## src/rtl/quad_pkg.sv

```systemverilog
// Shared definitions for the quadrature step decoder: FSM states, Gray-order
// constants and the transition classifier used by the decode stage.
package quad_pkg;

  typedef enum logic [0:0] {
    S_INIT = 1'b0,
    S_RUN  = 1'b1
  } quad_state_e;

  typedef enum logic [1:0] {
    TR_NONE = 2'd0,
    TR_FWD  = 2'd1,
    TR_REV  = 2'd2,
    TR_ILL  = 2'd3
  } quad_tr_e;

  // Forward rotation visits these states in the order 00 -> 01 -> 11 -> 10 -> 00.
  localparam logic [1:0] QS_00 = 2'b00;
  localparam logic [1:0] QS_01 = 2'b01;
  localparam logic [1:0] QS_11 = 2'b11;
  localparam logic [1:0] QS_10 = 2'b10;

  // Classify a {prev,new} pair of filtered {A,B} values.
  function automatic quad_tr_e quad_classify(input logic [1:0] prev_ab,
                                             input logic [1:0] new_ab);
    quad_tr_e tr;
    tr = TR_ILL;
    if (prev_ab == new_ab) begin
      tr = TR_NONE;
    end else begin
      case (prev_ab)
        QS_00:   tr = (new_ab == QS_01) ? TR_FWD : ((new_ab == QS_10) ? TR_REV : TR_ILL);
        QS_01:   tr = (new_ab == QS_11) ? TR_FWD : ((new_ab == QS_00) ? TR_REV : TR_ILL);
        QS_11:   tr = (new_ab == QS_10) ? TR_FWD : ((new_ab == QS_01) ? TR_REV : TR_ILL);
        QS_10:   tr = (new_ab == QS_00) ? TR_FWD : ((new_ab == QS_11) ? TR_REV : TR_ILL);
        default: tr = TR_ILL;
      endcase
    end
    return tr;
  endfunction

endpackage

```

## src/rtl/quad_glitch_filter.sv

```systemverilog
// One encoder channel: flop-chain synchroniser followed by a stability
// counter. A change on the synchronised input is accepted only after it has
// held for FILT_LEN consecutive cycles. load_i forces the filtered value to
// the current synchroniser output (used once when decoding starts).
module quad_glitch_filter
  import quad_pkg::*;
#(
  parameter int SYNC_STAGES = 2,
  parameter int FILT_LEN    = 4
) (
  input  logic clk,
  input  logic rst_n,
  input  logic sig_i,
  input  logic load_i,
  output logic sync_o,
  output logic filt_o
);

  localparam int CNT_W = (FILT_LEN > 1) ? $clog2(FILT_LEN) : 1;
  localparam logic [CNT_W-1:0] CNT_LAST = CNT_W'(FILT_LEN - 1);
  localparam logic [CNT_W-1:0] CNT_ONE  = CNT_W'(1);

  logic [SYNC_STAGES-1:0] sync_q;
  logic [CNT_W-1:0]       cnt_q;
  logic [CNT_W-1:0]       cnt_d;
  logic                   filt_q;
  logic                   filt_d;
  logic                   sync_s;

  assign sync_s = sync_q[SYNC_STAGES-1];
  assign sync_o = sync_s;
  assign filt_o = filt_q;

  // Shift the asynchronous input through the synchroniser chain.
  always_ff @(posedge clk or negedge rst_n) begin
    if (!rst_n) begin
      sync_q <= '0;
    end else begin
      sync_q <= {sync_q[SYNC_STAGES-2:0], sig_i};
    end
  end

  // Stability counter: restart on agreement, accept after FILT_LEN mismatches.
  always_comb begin
    filt_d = filt_q;
    cnt_d  = cnt_q;
    if (load_i) begin
      filt_d = sync_s;
      cnt_d  = '0;
    end else if (sync_s == filt_q) begin
      cnt_d = '0;
    end else if (cnt_q == CNT_LAST) begin
      filt_d = sync_s;
      cnt_d  = '0;
    end else begin
      cnt_d = cnt_q + CNT_ONE;
    end
  end

  // Register filtered value and stability count.
  always_ff @(posedge clk or negedge rst_n) begin
    if (!rst_n) begin
      filt_q <= 1'b0;
      cnt_q  <= '0;
    end else begin
      filt_q <= filt_d;
      cnt_q  <= cnt_d;
    end
  end

endmodule

```

## src/rtl/quad_step_decoder.sv

```systemverilog
// Quadrature-encoder front end: synchronise and filter A/B, decode Gray
// transitions into a one-cycle step pulse plus direction level, and count
// illegal double-bit transitions in a saturating counter.
// Build option: QUAD_X4_EN defined -> step on every legal transition;
// undefined -> step only when entering state 00 (one count per cycle).
module quad_step_decoder
  import quad_pkg::*;
#(
  parameter int SYNC_STAGES = 2,
  parameter int FILT_LEN    = 4,
  parameter int ERR_W       = 8
) (
  input  logic             clk,
  input  logic             rst_n,
  input  logic             a_in,
  input  logic             b_in,
  input  logic             clear_err,
  output logic             step,
  output logic             dir,
  output logic             err,
  output logic [ERR_W-1:0] err_count,
  output logic [1:0]       ab_state
);

  localparam int INIT_CYC = SYNC_STAGES + FILT_LEN;
  localparam int INIT_W   = $clog2(INIT_CYC + 1);
  localparam logic [INIT_W-1:0] INIT_LAST = INIT_W'(INIT_CYC - 1);
  localparam logic [INIT_W-1:0] INIT_ONE  = INIT_W'(1);
  localparam logic [ERR_W-1:0]  ERR_ONE   = ERR_W'(1);

  quad_state_e      state_q, state_d;
  logic [INIT_W-1:0] init_cnt_q, init_cnt_d;
  logic             step_q, step_d;
  logic             dir_q, dir_d;
  logic             err_q, err_d;
  logic [ERR_W-1:0] err_cnt_q, err_cnt_d;
  logic [1:0]       ab_q, ab_d;

  logic             load_s;
  logic             a_sync_s, b_sync_s;
  logic             a_filt_s, b_filt_s;
  logic [1:0]       filt_ab_s;
  logic             step_gate_s;
  quad_tr_e         tr_s;

  quad_glitch_filter #(
    .SYNC_STAGES (SYNC_STAGES),
    .FILT_LEN    (FILT_LEN)
  ) u_filt_a (
    .clk    (clk),
    .rst_n  (rst_n),
    .sig_i  (a_in),
    .load_i (load_s),
    .sync_o (a_sync_s),
    .filt_o (a_filt_s)
  );

  quad_glitch_filter #(
    .SYNC_STAGES (SYNC_STAGES),
    .FILT_LEN    (FILT_LEN)
  ) u_filt_b (
    .clk    (clk),
    .rst_n  (rst_n),
    .sig_i  (b_in),
    .load_i (load_s),
    .sync_o (b_sync_s),
    .filt_o (b_filt_s)
  );

  assign filt_ab_s = {a_filt_s, b_filt_s};
  assign tr_s      = quad_classify(ab_q, filt_ab_s);

`ifdef QUAD_X4_EN
  assign step_gate_s = 1'b1;
`else
  assign step_gate_s = (filt_ab_s == QS_00);
`endif

  // FSM next state, start-up load and Gray decode.
  always_comb begin
    state_d    = state_q;
    init_cnt_d = init_cnt_q;
    load_s     = 1'b0;
    step_d     = 1'b0;
    err_d      = 1'b0;
    dir_d      = dir_q;
    ab_d       = ab_q;
    case (state_q)
      S_INIT: begin
        if (init_cnt_q == INIT_LAST) begin
          load_s     = 1'b1;
          ab_d       = {a_sync_s, b_sync_s};
          init_cnt_d = '0;
          state_d    = S_RUN;
        end else begin
          init_cnt_d = init_cnt_q + INIT_ONE;
        end
      end
      S_RUN: begin
        ab_d = filt_ab_s;
        case (tr_s)
          TR_FWD: begin
            dir_d  = 1'b1;
            step_d = step_gate_s;
          end
          TR_REV: begin
            dir_d  = 1'b0;
            step_d = step_gate_s;
          end
          TR_ILL:  err_d = 1'b1;
          TR_NONE: err_d = 1'b0;
          default: err_d = 1'b0;
        endcase
      end
      default: begin
        state_d    = S_INIT;
        init_cnt_d = '0;
      end
    endcase
  end

  // Saturating error count; a clear wins over a same-cycle error.
  always_comb begin
    err_cnt_d = err_cnt_q;
    if (clear_err) begin
      err_cnt_d = '0;
    end else if (err_d && (err_cnt_q != {ERR_W{1'b1}})) begin
      err_cnt_d = err_cnt_q + ERR_ONE;
    end else begin
      err_cnt_d = err_cnt_q;
    end
  end

  // State and output registers.
  always_ff @(posedge clk or negedge rst_n) begin
    if (!rst_n) begin
      state_q    <= S_INIT;
      init_cnt_q <= '0;
      step_q     <= 1'b0;
      dir_q      <= 1'b1;
      err_q      <= 1'b0;
      err_cnt_q  <= '0;
      ab_q       <= QS_00;
    end else begin
      state_q    <= state_d;
      init_cnt_q <= init_cnt_d;
      step_q     <= step_d;
      dir_q      <= dir_d;
      err_q      <= err_d;
      err_cnt_q  <= err_cnt_d;
      ab_q       <= ab_d;
    end
  end

  assign step      = step_q;
  assign dir       = dir_q;
  assign err       = err_q;
  assign err_count = err_cnt_q;
  assign ab_state  = ab_q;

endmodule

```

## config.mk

```make
export PLATFORM = ihp-sg13g2
export DESIGN_NAME = quad_step_decoder
export DESIGN_NICKNAME = d
export VERILOG_FILES = /design/src/rtl/quad_pkg.sv /design/src/rtl/quad_glitch_filter.sv /design/src/rtl/quad_step_decoder.sv
export SDC_FILE = /design/constraint.sdc
export NUM_CORES = 1
export LEC_CHECK = 0
export ABC_AREA = 1
export BUFFER_PORTS_ARGS = -buffer_cell sg13g2_buf_2
export CAP_MARGIN = 5
export CELL_PAD_IN_SITES_DETAIL_PLACEMENT = 2
export CELL_PAD_IN_SITES_GLOBAL_PLACEMENT = 2
export CORE_MARGIN = 35
export CORE_UTILIZATION = 40
export DETAILED_ROUTE_END_ITERATION = 12
export PLACE_DENSITY = 0.87
export SYNTH_ARGS = -nofsm -noshare
export SYNTH_HDL_FRONTEND = slang
export SYNTH_SLANG_ARGS = --single-unit
```

## constraint.sdc

```tcl
create_clock -name clk -period 2.22 [get_ports clk]
set_clock_uncertainty 0.2 [all_clocks]
set_input_delay 0.444 -clock clk [delete_from_list [all_inputs] [get_ports clk]]
set_output_delay 0.444 -clock clk [all_outputs]
set_load 0.02 [all_outputs]
```

; ---- After elaboration in Yosys (flattened, before gate mapping)
; Index checks and enable logic that the tools add are counted.
[classes]
n_addsub = 4
n_eq_ne = 19
muxes = 35
bitwise_logic = 1
reduce_logical = 11
[ops]
columns = cell, count
row1 = $mux W2, 12
row2 = $mux W1, 17
row3 = $eq A2 B2 Y1 const B, 8
row4 = $mux W8, 2
row5 = $add A8 B1 Y8 const B, 1
row6 = $ne A8 B8 Y1 const B, 1
row7 = $pmux W2 S4, 1
row8 = $reduce_bool A2 Y1, 4
row9 = $eq A2 B1 Y1 const B, 3
row10 = $ne A2 B2 Y1 const B, 3
row11 = $reduce_and A2 Y1, 3
row12 = $add A2 B1 Y2 const B, 2
row13 = $logic_not A2 Y1, 2
row14 = $pmux W2 S2, 1
row15 = $add A3 B1 Y3 const B, 1
row16 = $eq A3 B3 Y1 const B, 1
row17 = $mux W3, 1
row18 = $eq A1 B1 Y1, 2
row19 = $eq A2 B2 Y1, 1
row20 = $pmux W1 S2, 1
row21 = $reduce_or A2 Y1, 1
row22 = $logic_and A1 B1 Y1, 1
row23 = $not A1 Y1, 1
[totals]
reg_bits = 27
in_bits = 5
output_inout_bits = 13
wordCells = 83

; ---- Depth between registers and ports, before layout
; Gate-level depths: netlist (run 1).
[logic_depth]
depth_word = 11
depth_mapped = 7

; ---- Hierarchy
; A second synthesis (run 1) with hierarchy kept.
[unflattened]
cells_unflattened = 129
hier_area_um2 = 2291.6
[modules_own_cells]
columns = module, n_inst, cells_per_inst, area_each_um2, seq_area_each_um2
row1 = quad_step_decoder, 1, 97, 1565.8, 832.8
row2 = quad_glitch_filter, 2, 16, 362.9, 244.9

; ---- Worst setup path after synthesis (run 1)
; No wires, ideal clock.
[synth_timing]
kind = reg-to-reg
start = register err_cnt_q[0] (netlist: err_count[0])
end = register err_cnt_q[5] (netlist: err_count[5])
setup_ns = 0.119
arrival_ns = 0.968
required_time_ns = 1.901
setup_slack_ns = 0.933
stages_incl_launch_ff = 8
path_cell_list = dfrbpq_1 > nand3_1 > nor3_2 > nand4_1 > nand2_2 > nand2_2 > nand2_1 > nand2_1
[synth_between]
elab_chain_cells = 3
word_cells_on_any_way = 6
classes_between = add/sub: 1 / eq/ne: 1 / mux: 2 / reduce/logical: 2
[synth_rtl]
columns = item, line
row1 = start: declaration, quad_step_decoder.sv:36  ; logic [ERR_W-1:0] err_cnt_q, err_cnt_d;
row2 = start signal: assignment, quad_step_decoder.sv:150  ; err_cnt_q <= err_cnt_d;
row3 = $add A8 B1 Y8 / $ne A8 B8 Y1 (equally long branches), "quad_step_decoder.sv:128, quad_step_decoder.sv:127"
row4 = $mux W8 / $logic_and A1 B1 Y1 (equally long branches), quad_step_decoder.sv:127  ; end else if (err_d && (err_cnt_q != {ERR_W{1'b1}})) begin
row5 = $mux W8 / $reduce_bool A2 Y1 (equally long branches), -
; Parallel ways exist; a longest one is shown, timed or not. The select of a mux whose other input is x is not followed.
; A chain may end at the register's enable or synchronous reset.

; ---- Worst setup path after layout (run 1)
[layout_timing]
start = register err_cnt_q[0] (netlist: err_count[0])
end = register err_cnt_q[3] (netlist: err_count[3])
; Same word-level chain as after synthesis.

==> qor.yml, run 1 <==
synth:
  synth_ff_type: "dfrbpq_1"
  synth_area_leader_cell: "dfrbpq_1"
  synth_cells: 131
  synth_area_um2: 2219
  synth_nets: 136
  synth_top_area_share_pct: 59.61
  synth_seq_area_share_pct: 59.61
  synthDistinctLibCells: 18
  ys_warn_count: 1
  ys_ff_latch: 27
  synth.avg_cell_area_um2: 16.94
  synth_common_cells: "dfrbpq_1, nand2_1, inv_1, nor2_1, nand3_1"
  yosys-top-cells-area: "dfrbpq_1, nand2_1, xnor2_1"
clock_network:
  h-tree-depth: 2
  cts_tree: "built"
  cts_buffers: 5
  clockBufferDepth: 2
  cts_setup_buffers: 0
  clock_sinks: 27
  ctsResizeCount: 0
  cts-root-buf: "buf_4"
  clk_pin_slew_ns: 0.05
  ctsHoldBuffers: 0
  clock_latency_ns: 0.20
placed_design:
  gp_congestion: 0.4788
  io_buffer_count: 17
  hpwl_mm: 3.634
worst_hold_path:
  hold_depth: 0
  hp-start: "u_filt_b.sync_q[0]"
  min_path_type: "reg2reg"
  hold_end: "u_filt_b.sync_q[1]"
sta:
  tns_ns: 0
  final-setup-viol-count: 0
  rsz0062_at_grt: "false"
  fmax_mhz: 664.6
  worst_pin_slew_ns: 0.2579
  slew_violations: 0
  slew_headroom_pct: 89.72
  hold_violations: 0
  period_minus_slack_ns: 1.505
  period_share_pct: 67.78
  drv_fanout: 0
die:
  core_um2: 5062
  tap_cells: 0
  dieWidth_um: 144.5
  die_area_um2: 20870
  io_pins: 18
  fp.dieH_um: 144.5
  rows: 18
  start_util_pct: 43.84
route:
  viasPerCell: 5.994
  route.metal4.wl_um: 13
  wl_per_cell_um: 29.56
  wl_mm: 4.671
  wl_metal3_mm: 1.863
  drt-metal2-wl_mm: 2.794
  postRouteAntennaNets: 0
  via_count: 947
  highest-signal-layer: "Metal4"
  first_iter_violations: 45
  route.detailed.drc: 0
  drt_pass1_iterations: 4
final_layout:
  n_fill_cell: 340
  area_growth_pct: 11.69
  antenna_cells: 0
  fin_nets: 164
  drive_gt1_share_pct: 17.09
global_routing:
  grt_pass1_wl_mm: 7.351
  track_usage_pct: 3.099
  grt_max_degree: 9
  grt_pass1_vias: 1046
  antenna_found_initial: 0
  grt_overflow: 0
run:
  drv_cap: 0
outcome:
  status: "finished clean"
pwr:
  peakVddDrop_mv: 2.165
  p_leak_uw: 0.1653
  power_density_nw_per_um2: 568.8
  power_uw: 1410
worst_setup_path:
  cp-end-kind: "flop"
  start_kind: "flop"
  arrival_ns: 1.39
  crit_required_ns: 2.10
  reg2reg_from: "err_count[0]"
  r2r-end: "err_count[3]"
  r2r_cells: 7
  cp_max_fo: 7
  reg2reg_slack_ns: 0.72
  crit_type: "reg2reg"
logic make-up (layout without fill, tap and decap cells):
group | after synthesis | in the layout | share of synthesized area (%)
XOR/XNOR | 7 | 7 | 4.579
AND/OR/NAND/NOR | 69 | 69 | 26.08
buffers and inverters | 17 | 44 | 4.415
multiplexers | 2 | 2 | 1.635
flip-flops | 27 | 27 | 59.61
AO/OA/AOI/OAI | 9 | 9 | 3.679
sequential cells by signal, indices dropped and copies added (netlist names):
name	flops
u_filt_b.sync_q	2
step	1
u_filt_a.filt_o	1
u_filt_b.filt_o	1
err_count	8
u_filt_a.sync_q	2
u_filt_a.cnt_q	2
ab_state	2
init_cnt_q	3
err	1
dir	1
state_q	1
u_filt_b.cnt_q	2
how the worst max path moves through the flow:
| stage | to | slack [ns] | depth (start not counted) | start |
|---|---|---|---|---|
| final | err_count[3] | 0.72 | 7 | err_count[0] |
| after detailed placement | err_count[2] | 0.74 | 7 | err_count[0] |
| after floorplan | err_count[5] | 0.93 | 7 | err_count[0] |
| after CTS | err_count[3] | 0.72 | 7 | err_count[0] |
| after global routing | err_count[2] | 0.61 | 7 | err_count[0] |
| after global placement | err_count[2] | 0.90 | 7 | err_count[0] |
placed cells by master, fill, tap and decap left out:
| cell type | netlist | routed |
|---|---|---|
| a21oi_1 | 6 | 6 |
| buf_1 | 0 | 5 |
| buf_2 | 1 | 17 |
| buf_4 | 0 | 5 |
| dfrbpq_1 | 27 | 27 |
| inv_1 | 15 | 16 |
| inv_2 | 1 | 1 |
| mux2_1 | 2 | 2 |
| nand2_1 | 27 | 27 |
| nand2_2 | 2 | 2 |
| nand3_1 | 11 | 11 |
| nand4_1 | 2 | 2 |
| nor2_1 | 12 | 12 |
| nor2b_1 | 2 | 2 |
| nor3_1 | 9 | 9 |
| nor3_2 | 2 | 2 |
| nor4_1 | 1 | 1 |
| o21ai_1 | 3 | 3 |
| or2_1 | 1 | 1 |
| xnor2_1 | 7 | 7 |
worst max-delay path: stages, from the launching register on:
cell,delay [ns]
dfrbpq_1,0.24
nand3_1,0.16
nor3_2,0.16
nand4_1,0.23
nand2_2,0.15
nand2_2,0.13
nand2_1,0.07
nand2_1,0.05
area by class of cell:
type                    count  area [um2]  share of cell area, %
clock buffers               5       72.58                  2.928
clock inverters             1       5.443                 0.2196
inverters                  16       88.91                  3.587
multi-input cells          87       798.3                  32.21
flip-flops and latches     27        1323                  53.37
repair buffers             22       190.5                  7.687
layer usage:
layer,GRT usage (%),vias up
Metal5,0,-
Metal4,0,0
Metal3,4.523,6
Metal2,8.268,443
Metal1,-,498
report_power, final:
| part | switching (uW) | internal [uW] | total [uW] |
|---|---|---|---|
| Clock | 102 | 84.7 | 187 |
| Combinational | 209 | 132 | 341 |
| Sequential | 75.0 | 807 | 882 |
| Total | 386 | 1020 | 1410 |
metrics by stage:
| stage | cell area [um2] | hold WS (ns) | cells | setup WS (ns) | utilization, % |
|---|---|---|---|---|---|
| 2_1_floorplan | 2219 | -0.01642 | 131 | 0.9328 | - |
| 3_3_place_gp | 2400 | -0.01218 | 152 | 0.9020 | 47.42 |
| 3_5_place_dp | 2400 | -0.01012 | 152 | 0.7400 | 47.42 |
| 4_1_cts | 2478 | 0.002415 | 158 | 0.7245 | 48.96 |
| 5_1_grt | 2478 | 0.004586 | 158 | 0.6140 | 48.96 |
| 6_report | 2478 | 0.0001466 | 158 | 0.7153 | 48.96 |
Power figures use the tool's default switching activity.
==> inputs of run 2 (changes only) <==
--- a/config.mk
+++ b/config.mk
@@ -11,9 +11,9 @@
 export CELL_PAD_IN_SITES_DETAIL_PLACEMENT = 2
 export CELL_PAD_IN_SITES_GLOBAL_PLACEMENT = 2
 export CORE_MARGIN = 35
-export CORE_UTILIZATION = 40
+export CORE_UTILIZATION = 37
 export DETAILED_ROUTE_END_ITERATION = 12
-export PLACE_DENSITY = 0.87
+export PLACE_DENSITY = 0.81
 export SYNTH_ARGS = -nofsm -noshare
 export SYNTH_HDL_FRONTEND = slang
 export SYNTH_SLANG_ARGS = --single-unit
==> constraint.sdc (replaced) <==
create_clock -name clk -period 1.5 [get_ports clk]
set_clock_uncertainty 0.2 [all_clocks]
set_input_delay 0.3 -clock clk [delete_from_list [all_inputs] [get_ports clk]]
set_output_delay 0.3 -clock clk [all_outputs]
set_load 0.02 [all_outputs]
==> qor.yml, run 2 (same netlist as run 1, synthesis figures left out) <==
sta:
  tns_ns: 0  # unchanged
  hold_violations: 1  # +1
  worst_pin_slew_ns: 0.2441  # -0.01374 ns
  final-setup-viol-count: 0  # unchanged
  period_minus_slack_ns: 1.453  # -0.05168 ns
  slew_headroom_pct: 90.26  # +0.55 points
  finalHoldWorstSlack_ns: -0.000008882  # -0.0001555 ns
  slew_violations: 0  # unchanged
  fmax_mhz: 688.2  # +3.6%
  period_share_pct: 96.87  # +29 points
  drv_fanout: 0  # unchanged
clock_network:
  clock_sinks: 27  # unchanged
  clockBufferDepth: 2  # unchanged
  cts_tree: "built"
  cts-root-buf: "buf_4"
  cts_buffers: 5  # unchanged
  h-tree-depth: 2  # unchanged
  clk_pin_slew_ns: 0.05  # about the same
  clock_latency_ns: 0.20  # about the same
route:
  wl_per_cell_um: 28.63  # -3.2%
  route.metal4.wl_um: 35  # +170%
  route.detailed.drc: 0  # unchanged
  drt_pass1_iterations: 4  # unchanged
  via_count: 982  # +3.7%
  wl_metal3_mm: 1.970  # +5.7%
  wl_mm: 4.867  # +4.2%
  viasPerCell: 5.776  # -3.6%
  postRouteAntennaNets: 0  # unchanged
  first_iter_violations: 71  # +58%
  drt-metal2-wl_mm: 2.861  # +2.4%
final_layout:
  area_growth_pct: 16.52
  multi_input_area_um2: 798.3  # unchanged
  drive_gt1_share_pct: 16.47  # -0.62 points
  ff_latch_area_um2: 1325  # +0.14%
  largest_reg_flops: 8  # unchanged
  fin_nets: 176  # +7.3%
  design_area_um2: 2586  # +4.3%
  antenna_cells: 0  # unchanged
  final_common_cell: "nand2_1"
  most-common-layout-cells: "nand2_1, dfrbpq_1, buf_2"
  n_fill_cell: 367  # +7.9%
global_routing:
  grt_overflow: 0  # unchanged
  grt_pass1_wl_mm: 7.423  # +0.98%
  grt_max_degree: 9  # unchanged
  grt_pass1_vias: 1080  # +3.3%
  antenna_found_initial: 0  # unchanged
  track_usage_pct: 3.061  # -0.037 points
worst_setup_path:
  crit_type: "reg2reg"
  crit_required_ns: 1.38  # -0.72 ns
  cp-end-kind: "flop"
  cp_max_fo: 6  # -1
  r2r_cells: 7  # unchanged
  arrival_ns: 1.34  # -0.05 ns
  start_kind: "flop"
pwr:
  sw_frac_of_total_pct: 27.18  # -0.23 points
  comb_power_share_pct: 25.9  # +1.7 points
  p_int_uw: 1548  # +51%
  power_density_nw_per_um2: 822.2  # +45%
  power_frac_seq_pct: 61.0  # -1.5 points
  p_leak_uw: 0.1918  # +16%
  p_switching_uw: 577.8  # +50%
  peakVddDrop_mv: 8.973  # +310%
  power_uw: 2126  # +51%
  clkPwrFrac_pct: 13.1  # -0.2 points
run:
  drv_cap: 0  # unchanged
die:
  die_area_um2: 21740  # +4.1%
  tap_cells: 0  # unchanged
  start_util_pct: 39.98  # -3.9 points
  io_pins: 18  # unchanged
  fp.dieH_um: 147.4  # +2.0%
  core_um2: 5550  # +9.6%
  rows: 19  # +1
  dieWidth_um: 147.4  # +2.0%
placed_design:
  hpwl_mm: 3.849  # +5.9%
  placed_area_um2: 2415  # +0.60%
  gp_congestion: 0.4814  # +0.54%
  io_buffer_count: 17  # unchanged
worst_hold_path:
  hold_depth: 0  # unchanged
  min_path_type: "reg2reg"
outcome:
  violations: "hold timing"
  status: "complete, but fails checks"
-- run 2: final timing paths --
path,start,endpoint,slack (ns)
setup reg to reg,err_count[2],err_count[2],0.05
hold reg to reg,u_filt_a.sync_q[0],u_filt_a.sync_q[1],-0.000009
max in group asynchronous,rst_n,step,0.65
setup / recovery,err_count[2],err_count[2],0.05
hold / removal,u_filt_a.sync_q[0],u_filt_a.sync_q[1],-0.000009
min in group asynchronous,rst_n,err_count[4],0.13
-- run 2: layout make-up --
cell class,instances,area share (%)
inverter,16,3.439
sequential,27,51.23
clock inverter,1,0.2105
timing repair buffer,34,11.44
clock buffer,5,2.807
multi-input combinational,87,30.88
-- run 2: layer usage --
layer | share of wire, % | track usage [%] | vias to the layer above
Metal1 | - | - | 529
Metal2 | 59 | 7.752 | 447
Metal3 | 40 | 4.797 | 6
Metal4 | 0.72 | 0 | 0
Metal5 | 0 | 0 | -
-- run 2: what timing repair did --
action	CTS	global route
endpoints found under the setup margin	0	6
hold buffers	2	0
setup buffers	0	8
gates resized for setup	0	1
hold endpoints to repair	2	0
-- run 2: power by group through the flow --
stage	Sequential (uW)	Combinational [uW]	Clock [uW]
after floorplan	1310	310	0
after global placement	1300	477	0
after detailed placement	1310	512	0
after CTS	1300	528	288
after global routing	1310	613	312
final	1300	551	279
-- run 2: per-stage QoR --
| stage | setup slack [ns] | instances | utilization, % |
|---|---|---|---|
| 2_1_floorplan | 0.2128 | 131 | - |
| 3_3_place_gp | 0.1603 | 154 | 43.51 |
| 3_5_place_dp | 0.04282 | 154 | 43.51 |
| 4_1_cts | 0.01896 | 162 | 45.51 |
| 5_1_grt | -0.02391 | 170 | 46.58 |
| 6_report | 0.04698 | 170 | 46.58 |
-- run 2: worst max-delay path, stage by stage, from the launching register on --
cell and delay (ns):
dfrbpq_1 0.22, nand3_1 0.17, nor3_2 0.18, nand4_1 0.23, nand2_2 0.11, buf_1 0.10
nand3_1 0.08, nand2_1 0.05
==> inputs of run 3 (changes only) <==
--- a/config.mk
+++ b/config.mk
@@ -6,13 +6,13 @@
 export NUM_CORES = 1
 export LEC_CHECK = 0
 export ABC_AREA = 1
-export BUFFER_PORTS_ARGS = -buffer_cell sg13g2_buf_2
 export CAP_MARGIN = 5
 export CELL_PAD_IN_SITES_DETAIL_PLACEMENT = 2
 export CELL_PAD_IN_SITES_GLOBAL_PLACEMENT = 2
 export CORE_MARGIN = 35
-export CORE_UTILIZATION = 37
+export CORE_UTILIZATION = 40
 export DETAILED_ROUTE_END_ITERATION = 12
+export DONT_BUFFER_PORTS = 1
 export PLACE_DENSITY = 0.81
 export SYNTH_ARGS = -nofsm -noshare
 export SYNTH_HDL_FRONTEND = slang
==> qor.yml, run 3 (same netlist as run 1, synthesis figures left out) <==
outcome:
  status: "complete, but fails checks"
  violations: "hold timing"
clock_network:
  cts-root-buf: "buf_4"
  clock_sinks: 27  # unchanged
  cts_buffers: 5  # unchanged
  ctsResizeCount: 0  # unchanged
  clockBufferDepth: 2  # unchanged
  cts_tree: "built"
  clock_latency_ns: 0.20  # about the same
  clk_pin_slew_ns: 0.05  # about the same
  h-tree-depth: 2  # unchanged
  cts_setup_buffers: 0  # unchanged
die:
  fp.dieH_um: 144.5  # -2.0%
  start_util_pct: 43.84  # +3.9 points
  rows: 18  # -1
  io_pins: 18  # unchanged
  tap_cells: 0  # unchanged
  dieWidth_um: 144.5  # -2.0%
  core_um2: 5062  # -8.8%
  die_area_um2: 20870  # -4.0%
sta:
  finalWorstSetupSlack_ns: 0.1238  # +0.07687 ns
  slew_violations: 0  # unchanged
  fmax_mhz: 726.7  # +5.6%
  hold_violations: 1  # unchanged
  period_minus_slack_ns: 1.376  # -0.07687 ns
  tns_ns: 0  # unchanged
  period_share_pct: 91.74  # -5.1 points
  finalHoldWorstSlack_ns: -0.0008681  # -0.0008592 ns
  final-setup-viol-count: 0  # unchanged
  drv_fanout: 0  # unchanged
  rsz0062_at_grt: "false"
  worst_pin_slew_ns: 0.2605  # +0.01635 ns
  slew_headroom_pct: 89.61  # -0.65 points
worst_setup_path:
  start_kind: "flop"
  arrival_ns: 1.26  # -0.08 ns
  cp_cell_sequence: "nand3_1, nor3_2, nand4_1, nand2_2, nand2_2, nand2_1, nand2_1"
  cp.buffers_inverters: 0  # -1
  crit_required_ns: 1.38  # about the same
  crit_family: "simple AND/OR/NAND/NOR gates"
  crit_type: "reg2reg"
  slowest_stage: "nand4_1"
  cp_slowest_stage_delay_ns: 0.21  # -0.02 ns
  cp_max_fo: 7  # +1
  cp-end-kind: "flop"
final_layout:
  fin_nets: 156  # -11%
  design_area_um2: 2435  # -5.8%
  drive_gt1_share_pct: 6.667  # -9.8 points
  most-common-layout-cells: "nand2_1, dfrbpq_1, inv_1"
  antenna_cells: 0  # unchanged
  largest_reg_flops: 8  # unchanged
  area_growth_pct: 9.730
pwr:
  power_density_nw_per_um2: 829.5  # +0.88%
  p_leak_uw: 0.1700  # -11%
  comb_power_share_pct: 23.1  # -2.8 points
  clkPwrFrac_pct: 13.8  # +0.7 points
  power_uw: 2020  # -5.0%
  power_frac_seq_pct: 63.1  # +2.1 points
  sw_frac_of_total_pct: 25.99  # -1.2 points
  peakVddDrop_mv: 17.61  # +96%
  p_switching_uw: 524.9  # -9.2%
  p_int_uw: 1495  # -3.4%
route:
  viasPerCell: 5.967  # +3.3%
  via_count: 895  # -8.9%
  postRouteAntennaNets: 0  # unchanged
  first_iter_violations: 53  # -25%
  route.detailed.drc: 0  # unchanged
  drt_pass1_iterations: 4  # unchanged
  wl_per_cell_um: 28.79  # +0.57%
  wl_mm: 4.319  # -11%
global_routing:
  track_usage_pct: 2.965  # -0.096 points
  grt_max_degree: 28  # +19
  grt_pass1_vias: 1060  # -1.9%
  grt_overflow: 0  # unchanged
  antenna_found_initial: 0  # unchanged
  grt_pass1_wl_mm: 7.135  # -3.9%
placed_design:
  io_buffer_count: 0  # -17
  dpl_worst_slack_ns: 0.1456  # +0.1028 ns
  placed_area_um2: 2275  # -5.8%
  hpwl_mm: 3.319  # -14%
  gp_congestion: 0.4950  # +2.8%
worst_hold_path:
  min_path_type: "in2async"
run:
  drv_cap: 0  # unchanged
## run 3: area by class of cell
cell class | count | area [um2]
fillers | 328 | 2627
flip-flops and latches | 27 | 1323
multi-input cells | 87 | 798.3
repair buffers | 14 | 147.0
inverters | 16 | 88.91
clock buffers | 5 | 72.58
clock inverters | 1 | 5.443
## run 3: what timing repair did
action | in CTS | in global routing
hold buffers | 4 | 1
endpoints found under the setup margin | 0 | 0
hold endpoints to repair | 4 | 3
## run 3: worst reg2reg max path, stage delays in order, from the launching register on
cell	delay, ns
dfrbpq_1	0.20
nand3_1	0.15
nor3_2	0.15
nand4_1	0.21
nand2_2	0.13
nand2_2	0.11
nand2_1	0.06
nand2_1	0.06
## run 3: layer usage
layer	GRT usage [%]	wire, um	vias up
Metal1	-	-	485
Metal2	7.045	2307	410
Metal3	5.016	2012	0
Metal4	0	0	0
Metal5	0	0	-
## run 3: final timing paths
kind / slack, ns / depth (start not counted) / start / end
worst min register to register: -0.0009 / 0 / u_filt_a.sync_q[0] / u_filt_a.sync_q[1]
worst min-delay path: -0.0009 / 0 / rst_n / err_count[2]
worst max-delay path: 0.12 / 7 / err_count[2] / err_count[3]
max in group asynchronous: 0.66 / 1 / rst_n / u_filt_b.cnt_q[0]
worst max register to register: 0.12 / 7 / err_count[2] / err_count[3]
min in group clk: 0 / 0 / u_filt_a.sync_q[0] / u_filt_a.sync_q[1]
## run 3: power by group through the flow
stage / Clock [uW] / Sequential (uW) / Combinational, uW
after detailed placement: 0 / 1290 / 462
after CTS: 284 / 1280 / 477
after global placement: 0 / 1290 / 435
after floorplan: 0 / 1310 / 310
final: 278 / 1270 / 466
after global routing: 311 / 1290 / 524
## run 3: per-stage QoR
step                      utilization [%]  std cells
final                               48.10        150
after floorplan                         -        131
after CTS                           47.78        149
after detailed placement            44.95        139
after global routing                48.10        150
after global placement              44.95        139
